==> config.mk <==
export PLATFORM = ihp-sg13g2
export DESIGN_NAME = fc_classifier
export DESIGN_NICKNAME = d
export VERILOG_FILES = /design/src/rtl/fc_classifier.sv
export SDC_FILE = /design/constraint.sdc
export NUM_CORES = 1
export LEC_CHECK = 0
export ABC_AREA = 0
export BUFFER_PORTS_ARGS = -buffer_cell sg13g2_buf_2
export CORE_ASPECT_RATIO = 1.2
export CORE_UTILIZATION = 30
export DETAILED_ROUTE_END_ITERATION = 7
export MAX_ROUTING_LAYER = Metal4
export PLACE_DENSITY = 0.48
export SYNTH_ARGS = -nofsm -noshare
export SYNTH_HDL_FRONTEND = slang
export SYNTH_SLANG_ARGS = --single-unit
export TNS_END_PERCENT = 100
==> constraint.sdc <==
create_clock -name clk -period 7.6 [get_ports clk]
set_input_delay 0.38 -clock clk [delete_from_list [all_inputs] [get_ports clk]]
set_output_delay 0.38 -clock clk [all_outputs]
set_load 0.01 [all_outputs]
==> src/rtl/fc_classifier.sv <==
// Fully-connected classifier: multiplies a latched vector of pooled pixels
// against a register-file weight matrix one product per cycle, then reports
// the class with the highest saturated, shifted score.
module fc_classifier #(
  parameter int N_IN  = 4,
  parameter int N_OUT = 4,
  parameter int DW    = 8,
  parameter int WW    = 8,
  parameter int SHIFT = 4,
  localparam int NW   = N_IN * N_OUT,
  localparam int WAW  = (NW > 1) ? $clog2(NW) : 1,
  localparam int CW   = (N_OUT > 1) ? $clog2(N_OUT) : 1
) (
  input  logic                 clk,
  input  logic                 rst_n,
  input  logic                 w_we,
  input  logic [WAW-1:0]       w_addr,
  input  logic [WW-1:0]        w_data,
  input  logic                 in_valid,
  output logic                 in_ready,
  input  logic [N_IN*DW-1:0]   in_pixels,
  output logic                 out_valid,
  input  logic                 out_ready,
  output logic [CW-1:0]        out_class,
  output logic [DW-1:0]        out_score
);

  localparam int PW  = DW + WW + 1;
  localparam int AW  = PW + $clog2(N_IN);
  localparam int PXW = (N_IN > 1) ? $clog2(N_IN) : 1;
  localparam logic signed [AW-1:0] SMAX = AW'((2 ** (DW - 1)) - 1);
  localparam logic signed [AW-1:0] SMIN = ~SMAX;
  localparam logic [WAW:0]         WLIM = (WAW + 1)'(NW);

  typedef enum logic [1:0] {IDLE, MAC, OUT} state_t;

  state_t                  state_reg, state_next;
  logic signed [WW-1:0]    weight_reg [NW];
  logic [N_IN*DW-1:0]      pixels_reg;
  logic [DW-1:0]           pix_arr [N_IN];
  logic [PXW-1:0]          pix_reg;
  logic [CW-1:0]           cls_reg;
  logic signed [AW-1:0]    acc_reg;
  logic signed [DW-1:0]    best_score_reg;
  logic [CW-1:0]           best_class_reg;

  logic                    w_ok;
  logic [WAW-1:0]          widx;
  logic signed [WW-1:0]    cur_w;
  logic signed [PW-1:0]    pix_s, w_s, product;
  logic signed [AW-1:0]    sum, shifted;
  logic signed [DW-1:0]    score;
  logic                    last_pix, last_cls, better;

  // Unpack the latched pixel word so the MAC can index it by pixel counter
  for (genvar gi = 0; gi < N_IN; gi++) begin : g_unpack
    assign pix_arr[gi] = pixels_reg[gi*DW +: DW];
  end

  // Weights are writable only while idle, and only inside the matrix
  assign w_ok = w_we && (state_reg == IDLE) && ({1'b0, w_addr} < WLIM);

  // Current product, running sum, and saturated score for the class in flight
  always_comb begin
    widx     = WAW'(int'(cls_reg) * N_IN + int'(pix_reg));
    cur_w    = weight_reg[widx];
    pix_s    = signed'({{(PW-DW){1'b0}}, pix_arr[pix_reg]});
    w_s      = PW'(cur_w);
    product  = pix_s * w_s;
    sum      = acc_reg + AW'(product);
    shifted  = sum >>> SHIFT;
    if (shifted > SMAX)
      score = DW'(SMAX);
    else if (shifted < SMIN)
      score = DW'(SMIN);
    else
      score = DW'(shifted);
    better   = score > best_score_reg;
    last_pix = pix_reg == PXW'(N_IN - 1);
    last_cls = cls_reg == CW'(N_OUT - 1);
  end

  // Weight register file, cleared by reset
  always_ff @(posedge clk or negedge rst_n) begin
    if (!rst_n) begin
      for (int i = 0; i < NW; i++) weight_reg[i] <= '0;
    end else if (w_ok) begin
      weight_reg[w_addr] <= w_data;
    end
  end

  // State register
  always_ff @(posedge clk or negedge rst_n) begin
    if (!rst_n) state_reg <= IDLE;
    else        state_reg <= state_next;
  end

  // Next-state logic
  always_comb begin
    state_next = state_reg;
    case (state_reg)
      IDLE:    if (in_valid)             state_next = MAC;
      MAC:     if (last_pix && last_cls) state_next = OUT;
      OUT:     if (out_ready)            state_next = IDLE;
      default:                           state_next = IDLE;
    endcase
  end

  // Handshake outputs decoded from state
  always_comb begin
    in_ready  = (state_reg == IDLE);
    out_valid = (state_reg == OUT);
  end

  assign out_class = best_class_reg;
  assign out_score = best_score_reg;

  // Datapath: latch vector, step counters, accumulate, track best class
  always_ff @(posedge clk or negedge rst_n) begin
    if (!rst_n) begin
      pixels_reg     <= '0;
      pix_reg        <= '0;
      cls_reg        <= '0;
      acc_reg        <= '0;
      best_score_reg <= '0;
      best_class_reg <= '0;
    end else begin
      case (state_reg)
        IDLE: begin
          if (in_valid) begin
            pixels_reg     <= in_pixels;
            pix_reg        <= '0;
            cls_reg        <= '0;
            acc_reg        <= '0;
            best_score_reg <= DW'(SMIN);
            best_class_reg <= '0;
          end
        end
        MAC: begin
          if (last_pix) begin
            acc_reg <= '0;
            pix_reg <= '0;
            cls_reg <= cls_reg + 1'b1;
            if (better) begin
              best_score_reg <= score;
              best_class_reg <= cls_reg;
            end
          end else begin
            acc_reg <= sum;
            pix_reg <= pix_reg + 1'b1;
          end
        end
        default: ;
      endcase
    end
  end

endmodule

* After elaboration in Yosys (flattened, before gate mapping)
Index checks and enable logic that the tools add are counted.
** Cells by class
- Magnitude comparators :: 7
- Muxes and demuxes :: 30
- Multipliers :: 1
- Bitwise gates (word level) :: 3
- Reductions and logical operators :: 10
- Eq/ne operators :: 9
- Add/subtract/negate cells :: 4
** Operator list (count)
- $bwmux 128 :: 1
- $mux 8 :: 10
- $mux 19 :: 2
- $pmux 19 s2 :: 1
- $bmux 8 s4 :: 1
- $demux 8 s4 :: 1
- $add 19x17->19 :: 1
- $mul 9x8->17 :: 1
- $bmux 8 s2 :: 1
- $mux 2 :: 8
- $pmux 8 s2 :: 1
- $gt 15x8->1 const B :: 1
- $lt 15x8->1 const B :: 1
- $pmux 2 s2 :: 3
- $ge 5x5->1 const B :: 2
- $not 4->5 :: 2
- $gt 8x8->1 :: 1
- $ne 2x2->1 const B :: 4
- $eq 2x2->1 const B :: 3
- $pmux 2 s3 :: 1
- $reduce_and 3->1 :: 2
- $lt 5x1->1 const B :: 1
- $add 2x1->2 const B :: 2
- $add 4x2->4 :: 1
- other kinds (9) :: 12
** Word-level totals
- Input port bits :: 49
- Logic and storage cells :: 87
- Register bits after elaboration :: 195

* Depth between registers and ports, before layout
Gate-level depths: netlist of the first run.
- Depth in word-level cells :: 14
- Gate-level depth with buffers :: 38
- Gate-level depth less buffers :: 25

* Worst setup path after synthesis of the first run
Ideal clock, no wire load.
- Path kind :: register to register
- Start :: register pix_reg[1]
- End :: register best_score_reg[6], in the netlist out_score[6]
- Required time :: 7473 ps
- Library setup time :: 127 ps
- Arrival time :: 4075 ps
- Path buffers :: 11
- Period minus slack after synthesis :: 4202 ps
- Setup slack :: 3398 ps
- Stages on the path, launching flop included :: 37
- Cells stage by stage :: dfrbpq_1 buf_16 buf_16 mux2_1 nor2_1 nor4_2 a22oi_1 buf_2 xor2_1 xnor2_1 buf_4 xor2_1 xnor2_1 xnor2_1 xnor2_1 o21ai_1 buf_2 a221oi_1 or4_1 buf_4 a21o_2 buf_8 o21ai_1 and2_1 buf_2 nand2b_1 and4_1 and4_1 or2_1 buf_4 o21ai_1 buf_4 a21o_1 o21ai_1 a21oi_2 buf_8 o21ai_1
** On the way
- Longest elaborated chain between the ends :: 13
- Elaborated cells between the ends (all ways) :: 23
- Those cells by class :: 2 x add/sub; 1 x mul; 3 x order compare; 3 x eq/ne; 11 x mux; 2 x bitwise; 1 x reduce/logical
** RTL lines
- from (decl) :: RTL line 41 : logic [PXW-1:0] pix_reg;
- from (signal assigned) :: RTL line 150 : pix_reg <= pix_reg + 1'b1;
- $add 4x2->4 :: RTL line 65 : widx = WAW'(int'(cls_reg) * N_IN + int'(pix_reg));
- $not 4->5 (implied by the code) :: RTL line 66 : cur_w = weight_reg[widx];
- $bmux 8 s4 :: RTL line 66
- $mux 8 (implied by the code) (2 in series) :: RTL line 66
- $mul 9x8->17 :: RTL line 69 : product = pix_s * w_s;
- $add 19x17->19 :: RTL line 70 : sum = acc_reg + AW'(product);
- $lt 15x8->1 :: RTL line 74 : else if (shifted < SMIN)
- $mux 8 :: RTL line 74
- $mux 8 :: RTL line 72 : if (shifted > SMAX)
- $gt 8x8->1 or $mux 8 (tied branches) :: RTL line 78, 144
- $ne 2x2->1 (no line) or $mux 8 (tied branches)
- $reduce_and 4->1 (no line) or $pmux 8 s2 (tied branches)
- to (signal assigned) :: RTL line 135 : best_score_reg <= DW'(SMIN);
- to (signal assigned) :: RTL line 145 : best_score_reg <= score;
- to (decl) :: RTL line 44 : logic signed [DW-1:0] best_score_reg;
Several ways; a longest one is shown, not always the timed one. The select of a mux whose other input is x is not followed.
A chain may end at the register's enable or synchronous reset.

* Final worst setup path of the first run
- Start :: register pix_reg[1]
- End :: register best_score_reg[1], in the netlist out_score[1]
The elaborated chain is that of the path after synthesis.

==> results.json, run 1 <==
{
  "synth_area_sq_um": 25400,
  "setup_viol": 0,
  "grt_pass1_vias": 11300,
  "ff2ff_path_depth": 30,
  "max_slew_margin_pct": 53.9,
  "cts_tree": "built",
  "ys_seq_elements": 195,
  "ys_types": 38,
  "grt_pass1_wl_mm": 82.0,
  "worstMarginPinSlew_ps": 1160,
  "start_util_pct": 30.5,
  "core_area_sq_um": 83300,
  "slew_violations": 0,
  "post-cts-setup-buffers": 0,
  "drv_fanout": 1,
  "yosysWarningCount": 1,
  "dpl.cell_count": 1538,
  "period_share_pct": 76.7,
  "holdPathEnd": "pixels_reg[7]",
  "max_freq_mhz": 172,
  "boundaryPins": 61,
  "clkLatencyLatePin_ps": 310,
  "place_area_sq_um": 24900,
  "timing.rr.end": "out_score[1]",
  "yosysTopAreaCell": "dfrbpq_1",
  "min-delay-start": "in_pixels[7]",
  "drive_above_1_share_pct": 8.18,
  "synth_compound_area_share_pct": 10.9,
  "vias_per_cell": 6.83,
  "drt-pass1-iter-count": 5,
  "status": "finished with violations",
  "largest_reg_flops": 128,
  "syn_to_final_growth_pct": 6.57,
  "final-hold-violation-count": 0,
  "drt_iter0_markers": 470,
  "path_clk_slew_ps": 20,
  "r2r_setup_slack_ps": 1770,
  "num_antenna_cells": 0,
  "dieArea_sq_um": 106000,
  "postCtsHoldBufs": 0,
  "fin_cells": 1590,
  "numCtsBuffers": 49,
  "worstReg2RegStart": "pix_reg[1]",
  "finalNetCount": 1638,
  "cp_common_cell": "o21ai_1",
  "cp.required_ps": 7770,
  "grt_overflow": 0,
  "synthTopCellsByCount": "mux2_1, dfrbpq_1, o21ai_1, nand2_1, nor2_1",
  "hold_path_depth": 2,
  "synth_comb_area_leader": "multiplexers",
  "syn-num-nets": 1592,
  "totalWireLength_mm": 54.2,
  "gp_congestion": 0.603,
  "via_count": 10900,
  "finalCoreUtilization_pct": 32.5,
  "wl_per_cell_um": 34.1,
  "slowest_delay_ps": 660,
  "ys_top_cells_by_area": "dfrbpq_1, mux2_1, xnor2_1, o21ai_1, mux4_1",
  "maxCapViolCount": 0,
  "slowest_stage": "nor4_1",
  "violations": "max-fanout violations",
  "min_period_ps": 5830,
  "taps": 0,
  "muxShareOfSynthArea_pct": 19.1,
  "portBuffers": 60,
  "ant_nets": 0,
  "syn_avg_cell_area_sq_um": 16.5,
  "crit_arrival_ps": 6000,
  "critPathLaunchType": "flop",
  "synth_top_cell_area_share_pct": 37.6,
  "synth_xor_xnor_area_share_pct": 7.42,
  "drc": 0,
  "postSynthCellCount": 1543,
  "synth_flop_cell": "dfrbpq_1",
  "track_usage_pct": 9.13,
  "rsz0062_at_grt": "false",
  "fin_setup_tns_ps": 0,
  "yosysMostFrequentCell": "mux2_1",
  "final_area_sq_um": 27100,
  "cts.repair.resized": 0,
  "path_class": "reg -> reg",
  "rows": 83,
  "cp_max_fo": 8,
  "die_h_um": 354,
  "synth_simple_gate_area_share_pct": 16.3,
  "die_w_um": 301,
  "endpoint_kind": "flop",
  "root_buffer": "buf_16",
  "grt_max_degree": 17,
  "h-tree-depth": 5,
  "skew_ps": 22.0,
  "clk_path_buf_depth": 3,
  "hpwl_mm": 42.6,
  "cts.sinks": 195,
  "antenna_found_initial": 0,
  "yosysSeqAreaShare_pct": 37.6,
  "hold_class": "in -> reg",
  "crit_path_start": "pix_reg[1]"
}
[cell type report]
type	count	area, sq um
fillers	5358	56200
repair buffers	175	1380
clock buffers	49	2220
multi-input cells	1120	13700
clock inverters	3	16.3
flip-flops and latches	195	9550
inverters	48	270
[stage by stage]
stage / hold WS [ps] / setup slack [ps]
CTS: 194 / 1760
detailed placement: 292 / 1790
finish: 265 / 1770
global placement: 305 / 1840
global route: 156 / 1270
floorplan: 273 / 3400
[worst max-delay path by stage]
stage	to	cells past startpoint
final	out_score[1]	30
after global routing	out_score[1]	29
after CTS	out_score[1]	29
after detailed placement	out_score[0]	29
after global placement	out_score[1]	29
after floorplan	out_score[6]	36
[worst max-delay path: cells and delay by family, from the launching register on]
family	cells	cell delay [ps]
multiplexers	1	170
XOR/XNOR	4	770
AO/OA/AOI/OAI	13	1800
AND/OR/NAND/NOR	7	1640
flip-flops	1	270
buffers and inverters	5	1050
[logic make-up after synthesis]
kind of cell,Yosys count
AOI/OAI and AO/OA,278
xor gates and xnor gates,130
buffers and inverters,228
DFF,195
muxes,242
and+or+nand+nor,470
[cell usage in the layout, fill, tap and decap left out, drive strengths merged]
cell	Yosys	routed
a22oi	24	24
dfrbpq	195	195
and4	6	6
nor2b	12	12
nand2	120	120
a21o	22	22
nand4	12	12
mux2	219	219
nand2b	32	32
a21oi	63	63
xnor2	100	100
or4	8	8
and3	7	7
nor4	15	15
nor3	27	27
a221oi	22	22
nand3b	6	6
or3	18	18
inv	48	51
nand3	33	33
buf	180	224
and2	31	31
nor2	125	125
o21ai	147	147
or2	18	18
mux4	23	23
xor2	30	30
[per-layer routing]
layer / track usage (%) / vias up / wire length (um)
Metal1: - / 5561 / -
Metal3: 10.9 / 193 / 24100
Metal5: - / - / 0
Metal4: 0.172 / 0 / 1240
Metal2: 16.0 / 5098 / 28900
Power of run 1 is left out: the tool's default activity adds up to more than one toggle a clock period on the data nets, which glitch-free logic cannot reach.
==> inputs of run 2 (changes only) <==
- clock period: 7.6 -> 5.7 ns (I/O delays scaled with it)
==> run 2 against run 1 <==
Effect of this change:
- the flow still finishes with violations (max-fanout violations)
- final cell count up 1.7%
- via count about the same
- fmax up 11%
- highest routed layer unchanged
==> results.json, run 2 (synthesis results as in run 1) <==
{
  "hpwl_mm": 43.1,
  "totalWireLength_mm": 54.4,
  "dieArea_sq_um": 106000,
  "max_slew_margin_pct": 54.6,
  "status": "finished with violations",
  "final_cell_mix": "mux2_1, dfrbpq_1, o21ai_1, buf_1, nor2_1",
  "cts_tree": "built",
  "grt_overflow": 0,
  "violations": "max-fanout violations",
  "rsz0062_at_grt": "false",
  "rows": 83,
  "path_class": "reg -> reg",
  "portBuffers": 60,
  "min_period_ps": 5270,
  "drive_above_1_share_pct": 8.91,
  "syn_to_final_growth_pct": 7.61,
  "slowest_stage": "buf_1",
  "wirelength_metal2_mm": 29.8,
  "cp.required_ps": 5880,
  "slew_violations": 0,
  "boundaryPins": 61,
  "drc": 0,
  "finalNetCount": 1665,
  "drt_iter0_markers": 525,
  "start_util_pct": 30.5,
  "drt-pass1-iter-count": 5,
  "ant_nets": 0,
  "die_w_um": 301,
  "taps": 0,
  "setup_viol": 0,
  "final-hold-violation-count": 0,
  "clkLatencyLatePin_ps": 310,
  "path_clk_slew_ps": 20,
  "skew_ps": 20.3,
  "wl_metal3_mm": 23.3,
  "fin_setup_tns_ps": 0,
  "endpoint_kind": "flop",
  "largest_reg_flops": 128,
  "h-tree-depth": 5,
  "crit_buf_inv": 3,
  "cp_max_fo": 8,
  "slowest_delay_ps": 300,
  "wl_metal4_mm": 1.22,
  "critPathLaunchType": "flop",
  "gp_congestion": 0.601,
  "root_buffer": "buf_16",
  "max_freq_mhz": 190,
  "numCtsBuffers": 49,
  "cts.sinks": 195,
  "wl_per_cell_um": 33.6,
  "grt_max_degree": 17,
  "clk_path_buf_depth": 3,
  "mostFrequentLayoutCell": "mux2_1",
  "hold_class": "in -> reg",
  "worstMarginPinSlew_ps": 1140,
  "fill_cells": 5409,
  "crit_arrival_ps": 5440,
  "antenna_found_initial": 0,
  "maxCapViolCount": 0,
  "grt_pass1_vias": 11400,
  "worst_path_dominant_cell_family": "compound AO/OA/AOI/OAI gates",
  "period_share_pct": 92.4,
  "vias_per_cell": 6.72,
  "track_usage_pct": 9.21,
  "grt_pass1_wl_mm": 82.5,
  "cp_common_cell": "o21ai_1",
  "via_count": 10900,
  "num_antenna_cells": 0,
  "drv_fanout": 1,
  "die_h_um": 354,
  "core_area_sq_um": 83300
}
## run 2: cell types whose count changed in the layout (fill, tap and decap cells not counted), sizes merged
cell  change
buf      +27
## run 2: per-stage QoR
step                      utilization [%]  std cells  instance area [sq um]  hold slack (ps)  setup slack (ps)
final                                32.9       1617                  27400              173               433
after global routing                 32.9       1617                  27400             67.7              5.92
after CTS                            32.6       1600                  27200              113               240
after detailed placement             29.9       1548                  24900              291               257
after global placement               29.9       1548                  24900              294               396
after floorplan                         -       1543                  25400              273              1500
## run 2: worst paths after layout
path	start	to	slack (ps)	cells past startpoint
max	cls_reg[1]	out_score[7]	430	28
min	in_pixels[0]	pixels_reg[0]	170	2
max in group asynchronous	rst_n	weight_reg[3]	4230	6
max reg2reg	cls_reg[1]	out_score[7]	430	28
min reg2reg	acc_reg[18]	acc_reg[18]	290	2
min in group asynchronous	rst_n	weight_reg[7]	200	1
## run 2: area by class of cell
type                       instances  area [sq um]  share of cell area, %
multi-input combinational       1120         13700                   50.0
sequential                       195          9550                   34.9
clock buffer                      49          2220                   8.12
timing repair buffer             202          1620                   5.93
clock inverter                     3          16.3                 0.0597
inverter                          48           270                  0.988
## run 2: worst reg2reg max path, delay by kind of cell (launching register included)
kind            cells  stage delay, ps
simple gates        7            1210
mux                 3             580
flops               1             230
xor+xnor            4             710
buf+inv             3             720
compound gates     11            1700
## run 2: timing repair
action / 4_1_cts / 5_1_grt
gates resized for setup: 0 / 4
hold buffers: 0 / 0
setup buffers: 0 / 17
endpoints found under the setup margin: 0 / 10
## run 2: routing by layer
layer	GRT usage (%)	up-vias	share of wire, %
Metal1	-	5617	-
Metal4	0.0353	0	2.2
Metal2	16.6	5064	55
Metal3	10.6	181	43
Metal5	-	-	0
Power of run 2 is left out for the same reason.
==> inputs of run 3 (changes only) <==
- PLACE_DENSITY: 0.48 -> not set
- PLACE_DENSITY_LB_ADDON: not set -> 0.1
==> run 3 against run 2 <==
Effect of this change:
- the flow still finishes with violations (max-fanout violations)
- non-clock buffer count unchanged
- via count up 0.12%
- clock-buffer cell count is the same
- utilization grew 0.083 points
- first-iteration DRC count fell by 9.3%
- worst hold slack got worse by 6.3 ps
- fmax rose by 0.21%
- routed wire length is 5.6% higher
- global-route usage is 0.41 points higher
- clock skew increased by 5.2 ps
- critical endpoint is now out_score[5]
- highest routed layer unchanged
==> results.json, run 3 (synthesis results as in run 1) <==
{
  "cts.sinks": 195,
  "cp_max_fo": 8,
  "largest_reg_flops": 128,
  "rsz0062_at_grt": "false",
  "cts_tree": "built",
  "critPathLaunchType": "flop",
  "h-tree-depth": 5,
  "crit_arrival_ps": 5430,
  "final-hold-violation-count": 0,
  "start_util_pct": 30.5,
  "grt_pass1_wl_mm": 85.1,
  "die_w_um": 301,
  "skew_ps": 25.5,
  "syn_to_final_growth_pct": 7.88,
  "period_share_pct": 92.2,
  "slowest_stage": "mux4_1",
  "final_cell_mix": "mux2_1, dfrbpq_1, o21ai_1, buf_1, nor2_1",
  "clkLatencyLatePin_ps": 310,
  "portBuffers": 60,
  "cp_common_cell": "o21ai_1",
  "drive_above_1_share_pct": 9.21,
  "worstMarginPinSlew_ps": 1130,
  "dpl.cell_count": 1556,
  "path_clk_slew_ps": 20,
  "postCtsHoldBufs": 0,
  "min_period_ps": 5260,
  "grt_pass1_vias": 11300,
  "endpoint_kind": "flop",
  "violations": "max-fanout violations",
  "grt_max_degree": 17,
  "fin_setup_tns_ps": 0,
  "finalNetCount": 1665,
  "max_freq_mhz": 190,
  "hold_class": "in -> reg",
  "hpwl_mm": 45.9,
  "finalCoreUtilization_pct": 32.9,
  "core_area_sq_um": 83300,
  "drc": 0,
  "boundaryPins": 61,
  "setup_viol": 0,
  "antenna_found_initial": 0,
  "clk_path_buf_depth": 3,
  "drt-pass1-iter-count": 4,
  "fin_cells": 1617,
  "slowest_delay_ps": 280,
  "wl_per_cell_um": 35.5,
  "drt_iter0_markers": 476,
  "rows": 83,
  "dieArea_sq_um": 106000,
  "track_usage_pct": 9.62,
  "via_count": 10900,
  "grt_overflow": 0,
  "vias_per_cell": 6.73,
  "ant_nets": 0,
  "numCtsBuffers": 49,
  "maxCapViolCount": 0,
  "gp_congestion": 0.579,
  "mostFrequentLayoutCell": "mux2_1",
  "cp.required_ps": 5880,
  "max_slew_margin_pct": 55.0,
  "status": "finished with violations",
  "totalWireLength_mm": 57.4,
  "taps": 0,
  "num_antenna_cells": 0,
  "slew_violations": 0,
  "root_buffer": "buf_16",
  "drv_fanout": 1,
  "path_class": "reg -> reg",
  "die_h_um": 354
}
## run 3: through the flow
step	hold slack, ps	cell area, sq um	setup WS, ps
final	167	27400	443
after global placement	285	25100	309
after CTS	101	27300	148
after floorplan	273	25400	1500
after detailed placement	289	25100	201
after global routing	35.6	27400	6.61
## run 3: layout make-up
class	instances	area, sq um
flip-flops and latches	195	9550
repair buffers	202	1690
inverters	48	270
multi-input cells	1120	13700
clock buffers	49	2220
fillers	5421	55800
clock inverters	3	16.3
## run 3: per-layer routing
layer | vias to the layer above | wire [um] | global-route usage (%)
Metal4 | 0 | 863 | 0
Metal5 | - | 0 | -
Metal2 | 5128 | 32200 | 17.5
Metal3 | 136 | 24400 | 11.0
Metal1 | 5611 | - | -
## run 3: timing repair
item / in CTS / in global routing
hold endpoints to repair: 0 / 0
resized for setup: 0 / 6
setup buffers: 0 / 9
endpoints found under the setup margin: 0 / 10
## run 3: final timing paths
path                       slack (ps)  cells after the start          start        endpoint
min in group asynchronous         180                      1          rst_n  weight_reg[89]
min reg2reg                       300                      2    acc_reg[18]     acc_reg[18]
min                               170                      2  in_pixels[31]  pixels_reg[31]
max reg2reg                       440                     30     pix_reg[1]    out_score[5]
max in group asynchronous        3980                      8          rst_n  weight_reg[35]
max                               440                     30     pix_reg[1]    out_score[5]
## run 3: critical path, delay by kind of cell (launching register included)
family	cells	cell delay, ps
buf+inv	6	960
xor+xnor	3	540
compound gates	12	1710
simple gates	6	1040
flops	1	250
mux	3	620
Power of run 3 is left out for the same reason.
